<file path="config.mk">
export PLATFORM = asap7
export DESIGN_NAME = fp_special_resolve_pipe
export DESIGN_NICKNAME = d
export VERILOG_FILES = /design/src/rtl/fp_pkg.sv /design/src/rtl/fp_classify.sv /design/src/rtl/fp_special_resolve_pipe.sv
export SDC_FILE = /design/constraint.sdc
export NUM_CORES = 1
export LEC_CHECK = 0
export BUFFER_PORTS_ARGS = -buffer_cell BUFx2_ASAP7_75t_R
export CAP_MARGIN = 20
export CORE_ASPECT_RATIO = 1.5
export CORE_MARGIN = 1
export CORE_UTILIZATION = 58
export CORNER = WC
export DETAILED_ROUTE_END_ITERATION = 7
export PLACE_DENSITY = 0.83
export SYNTH_ARGS = -nofsm -noshare
export SYNTH_HDL_FRONTEND = slang
export SYNTH_SLANG_ARGS = --single-unit
</file>
<file path="constraint.sdc">
# times in ps, capacitances in fF
create_clock -name clk -period 430 [get_ports clk]
set_input_delay 43 -clock clk [delete_from_list [all_inputs] [get_ports clk]]
set_output_delay 43 -clock clk [all_outputs]
set_load 3 [all_outputs]
</file>
<file path="src/rtl/fp_pkg.sv">
// -----------------------------------------------------------------------------
// fp_pkg
// Shared types and helpers for the floating-point special-case resolver.
//   fp_op_e    : 2-bit op code (ADD, SUB, MUL, DIV)
//   fp_class_t : operand class bits {zero, inf, nan}; all clear means finite
//   cnan()     : canonical NaN (sign 0, exponent and mantissa all ones)
//   inf_val(s) : infinity with sign s
//   zero_val(s): zero with sign s
// The helpers return an FP_MAX_W-bit word built for the requested field widths.
// Callers cast the value down to their own word width.
// -----------------------------------------------------------------------------
package fp_pkg;

   localparam int FP_EXP_W = 8;
   localparam int FP_MAN_W = 23;
   localparam int FP_MAX_W = 64;

   typedef enum logic [1:0] {
      ADD = 2'b00,
      SUB = 2'b01,
      MUL = 2'b10,
      DIV = 2'b11
   } fp_op_e;

   typedef struct packed {
      logic zero;
      logic inf;
      logic nan;
   } fp_class_t;

   function automatic logic [FP_MAX_W-1:0] cnan(input int exp_w = FP_EXP_W,
                                                input int man_w = FP_MAN_W);
      return (64'(1) << (exp_w + man_w)) - 64'(1);
   endfunction

   function automatic logic [FP_MAX_W-1:0] inf_val(input logic s,
                                                   input int exp_w = FP_EXP_W,
                                                   input int man_w = FP_MAN_W);
      logic [FP_MAX_W-1:0] v;
      v = ((64'(1) << exp_w) - 64'(1)) << man_w;
      v[exp_w + man_w] = s;
      return v;
   endfunction

   function automatic logic [FP_MAX_W-1:0] zero_val(input logic s,
                                                    input int exp_w = FP_EXP_W,
                                                    input int man_w = FP_MAN_W);
      logic [FP_MAX_W-1:0] v;
      v = '0;
      v[exp_w + man_w] = s;
      return v;
   endfunction

endpackage

</file>
<file path="src/rtl/fp_classify.sv">
// -----------------------------------------------------------------------------
// fp_classify
// Combinational IEEE-754 operand classifier.
//   word : input, 1+EXP_W+MAN_W bits, operand to classify
//   cls  : output, fp_class_t {zero, inf, nan}; all clear = finite
//   sign : output, sign bit of the operand
// Macro FP_DENORM_FLUSH_EN: when defined, subnormals (exponent 0, mantissa
// nonzero) classify as zero. Otherwise they classify as finite.
// -----------------------------------------------------------------------------
module fp_classify
   import fp_pkg::*;
#(
   parameter int EXP_W = 8,
   parameter int MAN_W = 23
) (
   input  logic [EXP_W+MAN_W:0] word,
   output fp_class_t            cls,
   output logic                 sign
);

   logic [EXP_W-1:0] exp_f;
   logic [MAN_W-1:0] man_f;
   logic             exp_ones;
   logic             exp_zero;
   logic             man_zero;

   assign sign     = word[EXP_W+MAN_W];
   assign exp_f    = word[EXP_W+MAN_W-1:MAN_W];
   assign man_f    = word[MAN_W-1:0];
   assign exp_ones = &exp_f;
   assign exp_zero = ~|exp_f;
   assign man_zero = ~|man_f;

   assign cls.inf = exp_ones &  man_zero;
   assign cls.nan = exp_ones & ~man_zero;
`ifdef FP_DENORM_FLUSH_EN
   assign cls.zero = exp_zero;
`else
   assign cls.zero = exp_zero & man_zero;
`endif

endmodule

</file>
<file path="src/rtl/fp_special_resolve_pipe.sv">
// -----------------------------------------------------------------------------
// fp_special_resolve_pipe
// Two-stage valid/ready pipeline that resolves IEEE-754 special cases for
// add/sub/mul/div. It replaces the datapath result where a zero, infinity, NaN
// or large-exponent-gap bypass applies.
//   clk, rst         : clock, synchronous active-high reset
//   in_valid/ready   : input handshake for {op, in1, in2, temp_result, toobig}
//   op               : 00 ADD, 01 SUB, 10 MUL, 11 DIV
//   in1, in2         : operands
//   temp_result      : datapath result used when no special case applies
//   toobig           : [0] exponent gap too big (bypass), [1] larger is in2
//   out_valid/ready  : output handshake
//   result           : resolved result
//   flag_invalid     : NaN result from an invalid operation or NaN input
//   flag_divzero     : finite nonzero divided by zero
// Macro FP_DENORM_FLUSH_EN: when defined, subnormal operands count as zero and a
// subnormal temp_result is flushed to a signed zero.
// Latency is 2 cycles. Throughput is 1 bundle per cycle.
// -----------------------------------------------------------------------------
module fp_special_resolve_pipe
   import fp_pkg::*;
#(
   parameter int EXP_W = 8,
   parameter int MAN_W = 23,
   localparam int W    = 1 + EXP_W + MAN_W
) (
   input  logic         clk,
   input  logic         rst,
   input  logic         in_valid,
   output logic         in_ready,
   input  logic [1:0]   op,
   input  logic [W-1:0] in1,
   input  logic [W-1:0] in2,
   input  logic [W-1:0] temp_result,
   input  logic [1:0]   toobig,
   output logic         out_valid,
   input  logic         out_ready,
   output logic [W-1:0] result,
   output logic         flag_invalid,
   output logic         flag_divzero
);

   localparam logic [W-1:0] CNAN = W'(cnan(EXP_W, MAN_W));

   // ---------------------------------------------------------------- handshake
   logic s1_valid;
   logic s2_ready;
   logic s1_load;

   // The output stage can take a new bundle when it is empty or being drained.
   assign s2_ready = !out_valid || out_ready;
   assign in_ready = !s1_valid || s2_ready;
   assign s1_load  = in_valid && in_ready;

   // ------------------------------------------------------------ S1: classify
   fp_class_t c1_d, c2_d;
   logic      sign1_d, sign2_d;
   logic      s2eff_d;
   logic [W-1:0] in2eff_d;

   fp_classify #(.EXP_W(EXP_W), .MAN_W(MAN_W)) u_cls1 (
      .word (in1),
      .cls  (c1_d),
      .sign (sign1_d)
   );

   fp_classify #(.EXP_W(EXP_W), .MAN_W(MAN_W)) u_cls2 (
      .word (in2),
      .cls  (c2_d),
      .sign (sign2_d)
   );

   // SUB is handled as an ADD of the negated second operand from here on.
   assign s2eff_d  = (fp_op_e'(op) == SUB) ? ~sign2_d : sign2_d;
   assign in2eff_d = {s2eff_d, in2[W-2:0]};

   fp_op_e       s1_op;
   logic [1:0]   s1_toobig;
   logic [W-1:0] s1_temp;
   logic [W-1:0] s1_in1;
   logic [W-1:0] s1_in2eff;
   fp_class_t    s1_c1, s1_c2;
   logic         s1_s1, s1_s2eff;

   always_ff @(posedge clk) begin
      // NOTE: sequential state uses non-blocking assignments so every register
      // samples pre-edge values, regardless of the statement order in the block.
      if (rst) begin
         s1_valid <= 1'b0;
      end else if (in_ready) begin
         s1_valid <= in_valid;
      end
   end

   // NOTE: payload registers carry no reset. Only the valid bits gate their use,
   // so clearing them would add reset fan-out without changing behaviour.
   always_ff @(posedge clk) begin
      if (s1_load) begin
         s1_op     <= fp_op_e'(op);
         s1_toobig <= toobig;
         s1_temp   <= temp_result;
         s1_in1    <= in1;
         s1_in2eff <= in2eff_d;
         s1_c1     <= c1_d;
         s1_c2     <= c2_d;
         s1_s1     <= sign1_d;
         s1_s2eff  <= s2eff_d;
      end
   end

   // ------------------------------------------------------------- S2: resolve
   logic [W-1:0] res_d;
   logic         inv_d;
   logic         dz_d;
   logic [W-1:0] temp_sel;
   logic         sx;
   logic         is_addsub;

   assign sx        = s1_s1 ^ s1_s2eff;
   assign is_addsub = (s1_op == ADD) || (s1_op == SUB);

`ifdef FP_DENORM_FLUSH_EN
   assign temp_sel = (~|s1_temp[W-2:MAN_W])
                   ? W'(zero_val(s1_temp[W-1], EXP_W, MAN_W))
                   : s1_temp;
`else
   assign temp_sel = s1_temp;
`endif

   always_comb begin
      // NOTE: every output gets a default first, so no path through the
      // priority chain can leave a value unassigned and infer a latch.
      res_d = temp_sel;
      inv_d = 1'b0;
      dz_d  = 1'b0;

      if (s1_c1.nan || s1_c2.nan) begin
         res_d = CNAN;
         inv_d = 1'b1;
      end else if (is_addsub && s1_toobig[0]) begin
         res_d = s1_toobig[1] ? s1_in2eff : s1_in1;
      end else begin
         unique case (s1_op)
            ADD, SUB: begin
               if (s1_c1.inf && s1_c2.inf) begin
                  if (s1_s1 != s1_s2eff) begin
                     res_d = CNAN;
                     inv_d = 1'b1;
                  end else begin
                     res_d = s1_in1;
                  end
               end else if (s1_c1.inf) begin
                  res_d = s1_in1;
               end else if (s1_c2.inf) begin
                  res_d = s1_in2eff;
               end else if (s1_c1.zero && s1_c2.zero) begin
                  res_d = W'(zero_val(s1_s1 & s1_s2eff, EXP_W, MAN_W));
               end else if (s1_c1.zero) begin
                  res_d = s1_in2eff;
               end else if (s1_c2.zero) begin
                  res_d = s1_in1;
               end
            end
            MUL: begin
               if ((s1_c1.zero && s1_c2.inf) || (s1_c1.inf && s1_c2.zero)) begin
                  res_d = CNAN;
                  inv_d = 1'b1;
               end else if (s1_c1.inf || s1_c2.inf) begin
                  res_d = W'(inf_val(sx, EXP_W, MAN_W));
               end else if (s1_c1.zero || s1_c2.zero) begin
                  res_d = W'(zero_val(sx, EXP_W, MAN_W));
               end
            end
            DIV: begin
               if ((s1_c1.zero && s1_c2.zero) || (s1_c1.inf && s1_c2.inf)) begin
                  res_d = CNAN;
                  inv_d = 1'b1;
               end else if (s1_c2.zero) begin
                  // 0/0 is already handled, so only inf/0 is exempt from divzero.
                  res_d = W'(inf_val(sx, EXP_W, MAN_W));
                  dz_d  = !s1_c1.inf;
               end else if (s1_c1.zero || s1_c2.inf) begin
                  res_d = W'(zero_val(sx, EXP_W, MAN_W));
               end else if (s1_c1.inf) begin
                  res_d = W'(inf_val(sx, EXP_W, MAN_W));
               end
            end
            default: ;
         endcase
      end
   end

   always_ff @(posedge clk) begin
      if (rst) begin
         out_valid    <= 1'b0;
         result       <= '0;
         flag_invalid <= 1'b0;
         flag_divzero <= 1'b0;
      end else if (s2_ready) begin
         out_valid <= s1_valid;
         if (s1_valid) begin
            result       <= res_d;
            flag_invalid <= inv_d;
            flag_divzero <= dz_d;
         end
      end
   end

endmodule

</file>
==> impl_metrics.json, run 1 <==
{
  "finalHoldViolCount": 0,
  "synth_adder_area_share_pct": 0,
  "num_rows": 63,
  "r2r_setup_slack_ps": 3,
  "syn_nets": 979,
  "crit_fanout": 8,
  "dieArea_um2": 257,
  "synth-simple-area-share_pct": 17.2,
  "insertedDiodeCount": 0,
  "cts_root_buffer": "BUFx4",
  "cts.sinks": 142,
  "cts_buffers": 17,
  "synthesis.area_um2": 113,
  "drc": 0,
  "cts_tree": "built",
  "ios": 140,
  "ant_nets": 0,
  "synth_cell_type_count": 35,
  "clock_path_buffers": 2,
  "maxSlewViolCount": 0,
  "fillers": 795,
  "wl_per_cell_um": 2.36,
  "max-slew-margin-rel_pct": 24.8,
  "grt_pass1_wl_mm": 4.87,
  "layout_min_cycle_time_ps": 427,
  "final_util_pct": 77.5,
  "p_leak_uw": 1.76,
  "p_total_uw": 939,
  "max_slew.worst_pin.slew_ps": 241,
  "fmax_mhz": 2340,
  "cp-startpoint": "s1_op[1]$_DFFE_PP_",
  "synth_comb_area_leader": "compound AO/OA/AOI/OAI gates",
  "critPathKind": "reg -> reg",
  "grt-ovfl-total": 0,
  "ys_warn_count": 1,
  "power.density_nw_per_um2": 6250,
  "fp.dieW_um": 13.4,
  "drt_wl_total_mm": 3.28,
  "synth_xor_area_share_pct": 0.283,
  "status": "finished, final reports clean",
  "regToRegStartpoint": "s1_op[1]$_DFFE_PP_",
  "clock_latency_ps": 129,
  "grt_usage_pct": 15.2,
  "cp_data_required_time_ps": 526,
  "nNetsFinal": 1355,
  "endpoint_kind": "flip-flop",
  "seq_area_frac_synth_pct": 36.5,
  "drtPass1Iterations": 4,
  "synth_compound_area_share_pct": 38.0,
  "synth_seq_cells": 142,
  "path_clk_slew_ps": 24,
  "finalCritPeriodShare_pct": 99.3,
  "rsz0062_at_grt": "yes",
  "dp.final_hpwl_mm": 2.07,
  "hold_path.class": "in -> reg",
  "finClkSkew_ps": 9.59,
  "ir_worst_vdd_v": 0.00358,
  "drive_above_1_share_pct": 50.8,
  "gp_congestion": 0.579,
  "grt_pass1_vias": 9756,
  "maxCapViolCount": 0,
  "setup_tns_ps": 0,
  "h-tree-depth": 4,
  "viasPerCell": 7.35,
  "vias": 10200,
  "start_util_pct": 58.5,
  "cp_data_arrival_time_ps": 523,
  "finalSetupViolCount": 0,
  "startpoint_type": "flip-flop",
  "min_from": "in2[27]",
  "core_area_um2": 194,
  "die-height_um": 19.1,
  "io_buffer_count": 139,
  "syn_avg_cell_area_um2": 0.130,
  "hold_slack_ps": 6.24,
  "drtIter0Drc": 216,
  "synthToLayoutAreaGrowth_pct": 32.4,
  "synthCells": 875,
  "grt_max_degree": 43
}
==> layout by cell type (no fill, tap or decap), types with 6 or more instances in the layout <==
cell	synthesis	final
AND3x1	32	32
OR4x1	17	17
BUFx10	0	17
AO221x1	9	9
AOI21x1	10	10
OA211x2	25	25
BUFx2	62	410
AO211x2	8	8
NAND2x1	9	9
BUFx3	5	6
DFFHQNx1	142	138
AOI211x1	23	23
OA22x2	25	25
AND2x2	59	59
INVx1	77	75
OA21x2	25	25
AO21x1	197	197
NOR2x1	83	82
AOI221x1	10	10
BUFx6f	3	12
OA221x2	22	22
==> stage by stage <==
stage	instance area, um2	instances	setup slack (ps)
after floorplan	113	875	16.1
after global placement	126	1112	19.5
after detailed placement	126	1112	9.34
after CTS	148	1368	2.13
after global routing	150	1390	-5.84
final	150	1390	2.86
==> worst max-delay path, stage by stage, from the launching register on <==
cell      delay (ps)
DFFHQNx2         120
BUFx6f            43
NOR2x1            13
OA211x2           41
AOI211x1          33
BUFx2             60
OA211x2           61
AOI211x1          23
==> power breakdown <==
part	internal [uW]	leakage, uW	switching, uW	total, uW
sequential	341	0.421	28.6	370
clock	223	0.128	129	352
combinational	123	1.21	92.7	217
total	687	1.76	250	939
==> registers in the layout (all words and copies together), names as in the netlist <==
| name | cells |
|---|---|
| result | 32 |
| s1_c2 | 3 |
| s1_toobig | 2 |
| s1_in1 | 32 |
| out_valid | 1 |
| flag_divzero | 1 |
| s1_temp | 32 |
| s1_in2eff | 32 |
| s1_op | 2 |
| s1_valid | 1 |
| flag_invalid | 1 |
| s1_c1 | 3 |
==> layout make-up <==
type	instances	area (um2)	area share (%)
Multi-Input combinational cell	582	63.0	41.9
Sequential cell	142	41.5	27.6
Timing Repair Buffer	430	32.4	21.6
Clock buffer	24	5.55	3.70
Tap cell	126	3.67	2.45
Inverter	78	3.46	2.30
Clock inverter	8	0.685	0.456
==> per-layer routing <==
metal	vias to the layer above	global-route usage [%]	wire length [um]
M1	3864	-	-
M2	5302	27.4	919
M3	892	35.5	1800
M4	153	3.80	366
M5	2	6.45	186
M6	2	0.0500	0
M7	-	0.308	7
==> kinds of logic (layout without fill, tap and decap cells) <==
group,count (synthesis),after routing
compound gates,363,363
xor+xnor,2,2
buf+inv,151,540
flops,142,142
simple gates,217,217
==> final timing paths <==
kind | endpoint | cells after the start
setup / recovery | result[5]$_SDFFE_PP0P_ | 7
hold / removal | s1_in2eff[27]$_DFFE_PP_ | 4
setup reg to reg | result[5]$_SDFFE_PP0P_ | 7
hold reg to reg | result[6]$_SDFFE_PP0P_ | 1
==> cell usage after synthesis <==
master | count | area share, %
XNOR2x2 | 1 | 0.14
OA221x2 | 22 | 4.5
AOI211x1 | 23 | 3.5
OA222x2 | 1 | 0.15
INVx1 | 77 | 3.0
OA22x2 | 25 | 3.2
OAI21x1 | 3 | 0.31
DFFHQNx1 | 142 | 36
AO211x2 | 8 | 1.6
OR5x1 | 4 | 0.41
OR4x1 | 17 | 1.5
AND2x2 | 59 | 4.5
AO221x1 | 9 | 1.2
NOR2x1 | 83 | 6.4
AOI221x1 | 10 | 1.8
OR4x2 | 1 | 0.10
XOR2x2 | 1 | 0.14
BUFx4f | 3 | 0.31
INVx2 | 1 | 0.051
AO21x1 | 197 | 15
AO32x1 | 1 | 0.10
OR3x1 | 4 | 0.31
BUFx2 | 62 | 4.0
NAND2x1 | 9 | 0.69
NAND2x2 | 1 | 0.13
OA211x2 | 25 | 2.6
OAI22x1 | 2 | 0.26
OA21x2 | 25 | 2.2
AO22x1 | 2 | 0.23
OR2x2 | 3 | 0.23
AND4x1 | 4 | 0.36
BUFx3 | 5 | 0.39
BUFx6f | 3 | 0.39
AND3x1 | 32 | 2.5
AOI21x1 | 10 | 1.0
==> repair_timing <==
| item | in CTS | in global routing |
|---|---|---|
| resized for setup | 4 | 7 |
| gates cloned | 0 | 1 |
| hold endpoints to repair | 116 | 17 |
| setup endpoints to repair | 1 | 32 |
| setup buffers | 2 | 4 |
| hold buffers | 222 | 17 |
| pin swaps | 1 | 2 |
(Power assumes the default switching activity.)
==> run 2: changes to the inputs <==
BUFFER_PORTS_ARGS = -buffer_cell BUFx3_ASAP7_75t_R   (was -buffer_cell BUFx2_ASAP7_75t_R)
==> impl_metrics.json, run 2 (synthesis gave the netlist of run 1 again) <==
{
  "insertedDiodeCount": 0,
  "cp-startpoint": "s1_c1[2]$_DFFE_PP_",
  "path_cells": "BUFx3 -> OA21x2 -> BUFx3 -> OA221x2 -> OA211x2 -> AOI211x1",
  "h-tree-depth": 4,
  "fillers": 810,
  "place_ws_ps": 10.7,
  "fin_area_um2": 154,
  "crit_slowest_cell": "DFFHQNx1",
  "nNetsFinal": 1383,
  "status": "finished, violations left",
  "crit_top_cell": "BUFx3",
  "max-slew-margin-rel_pct": 30.7,
  "grt_pass1_wl_mm": 5.08,
  "drt_wl_total_mm": 3.59,
  "ant_nets": 0,
  "layout_common_cells": "BUFx2 (290), AO21x1 (197), BUFx3 (150)",
  "endpoint_kind": "flip-flop",
  "dp.final_hpwl_mm": 2.05,
  "regToRegStartpoint": "s1_c1[2]$_DFFE_PP_",
  "violations": "negative setup slack",
  "drtPass1Iterations": 4,
  "startpoint_type": "flip-flop",
  "wl_per_cell_um": 2.53,
  "fmax_mhz": 2310,
  "finalSetupViolCount": 4,
  "gp_congestion": 0.564,
  "power.internal_uw": 683,
  "drc": 0,
  "critPathKind": "reg -> reg",
  "grt_usage_pct": 15.9,
  "wl_m2_um": 988,
  "cp_data_arrival_time_ps": 530,
  "wl_m3_mm": 1.97,
  "layout_min_cycle_time_ps": 434,
  "p_switching_uw": 247,
  "vias": 10700,
  "maxCapViolCount": 0,
  "max_slew.worst_pin.slew_ps": 222,
  "finalHoldViolCount": 0,
  "clock_path_buffers": 2,
  "slowest_delay_ps": 108,
  "grt_max_degree": 37,
  "core_area_um2": 194,
  "grt_pass1_vias": 9746,
  "cts.sinks": 142,
  "viasPerCell": 7.53,
  "hold_slack_ps": 4.20,
  "power_frac_comb_pct": 24.9,
  "rsz0062_at_grt": "yes",
  "drive_above_1_share_pct": 51.7,
  "ir_worst_vdd_v": 0.00372,
  "path_buf_inv": 2,
  "p_clk_share_pct": 35.3,
  "cp_data_required_time_ps": 526,
  "synthToLayoutAreaGrowth_pct": 36.0,
  "p_leak_uw": 1.89,
  "fp.dieW_um": 13.4,
  "placed_area_um2": 128,
  "cts_tree": "built",
  "power.density_nw_per_um2": 6040,
  "wl_m4_um": 436,
  "cts_buffers": 17,
  "start_util_pct": 58.5,
  "clock_latency_ps": 127,
  "drtIter0Drc": 228,
  "io_buffer_count": 139,
  "dieArea_um2": 257,
  "cts_root_buffer": "BUFx4",
  "setup_ws_ps": -3.56,
  "finClkSkew_ps": 7.33,
  "ios": 140,
  "path_clk_slew_ps": 23,
  "hold_path.class": "in -> reg",
  "num_rows": 63,
  "switching_share_pct": 26.5,
  "final_common_cell": "BUFx2",
  "crit_fanout": 8,
  "cp_top_family": "compound AO/OA/AOI/OAI gates",
  "seqPwrFrac_pct": 39.8,
  "finalCritPeriodShare_pct": 101,
  "maxSlewViolCount": 0,
  "grt-ovfl-total": 0,
  "die-height_um": 19.1,
  "min_from": "in1[27]"
}
## run 2: layout make-up
type                            instances  area, um2  area share, %
Multi-Input combinational cell        582       63.0           40.8
Sequential cell                       142       41.5           26.9
Inverter                               78       3.46           2.24
Clock inverter                          1     0.0729         0.0472
Clock buffer                           28       5.55           3.60
Tap cell                              126       3.67           2.38
Timing Repair Buffer                  458       37.1           24.1
## run 2: metrics by stage
stage / utilization, % / setup TNS [ps] / total power [uW] / instances
final: 79.6 / -5.81 / 932 / 1415
after CTS: 77.5 / 0 / 913 / 1371
after floorplan: - / 0 / 517 / 875
after global placement: 65.9 / 0 / 563 / 1112
after detailed placement: 65.9 / 0 / 565 / 1112
after global routing: 79.6 / -154 / 949 / 1415
## run 2: power by group through the flow
stage / Sequential, uW / Combinational (uW) / Clock (uW)
after CTS: 369 / 219 / 326
after floorplan: 372 / 146 / 0
final: 370 / 232 / 329
after global routing: 372 / 239 / 338
after detailed placement: 377 / 188 / 0
after global placement: 378 / 186 / 0
## run 2: worst paths after layout
| kind | endpoint | slack, ps | cells past startpoint |
|---|---|---|---|
| setup / recovery | result[7]$_SDFFE_PP0P_ | -4 | 6 |
| hold / removal | s1_c1[2]$_DFFE_PP_ | 4 | 5 |
| setup reg to reg | result[7]$_SDFFE_PP0P_ | -4 | 6 |
| hold reg to reg | result[3]$_SDFFE_PP0P_ | 87 | 1 |
## run 2: repair_timing
item                                    4_1_cts  5_1_grt
pin swaps                                     0       10
cloned                                        0        6
endpoints found under the setup margin        1       24
hold buffers                                229       24
hold endpoints to repair                    116       24
gates resized for setup                       4       17
setup buffers                                 1       14
## run 2: worst register-to-register path: cells and delay by family (launching register included)
kind	cells	stage delay [ps]
compound gates	4	196
buf+inv	2	99
flops	1	108
## run 2: per-layer routing
layer / part of all wire (%) / global-route usage [%] / vias up
M3: 55 / 36.8 / 1023
M5: 5.2 / 5.72 / 3
M1: - / - / 3917
M2: 28 / 29.9 / 5532
M4: 12 / 4.08 / 176
M6: 0 / 0 / 2
M7: 0.028 / 0 / -
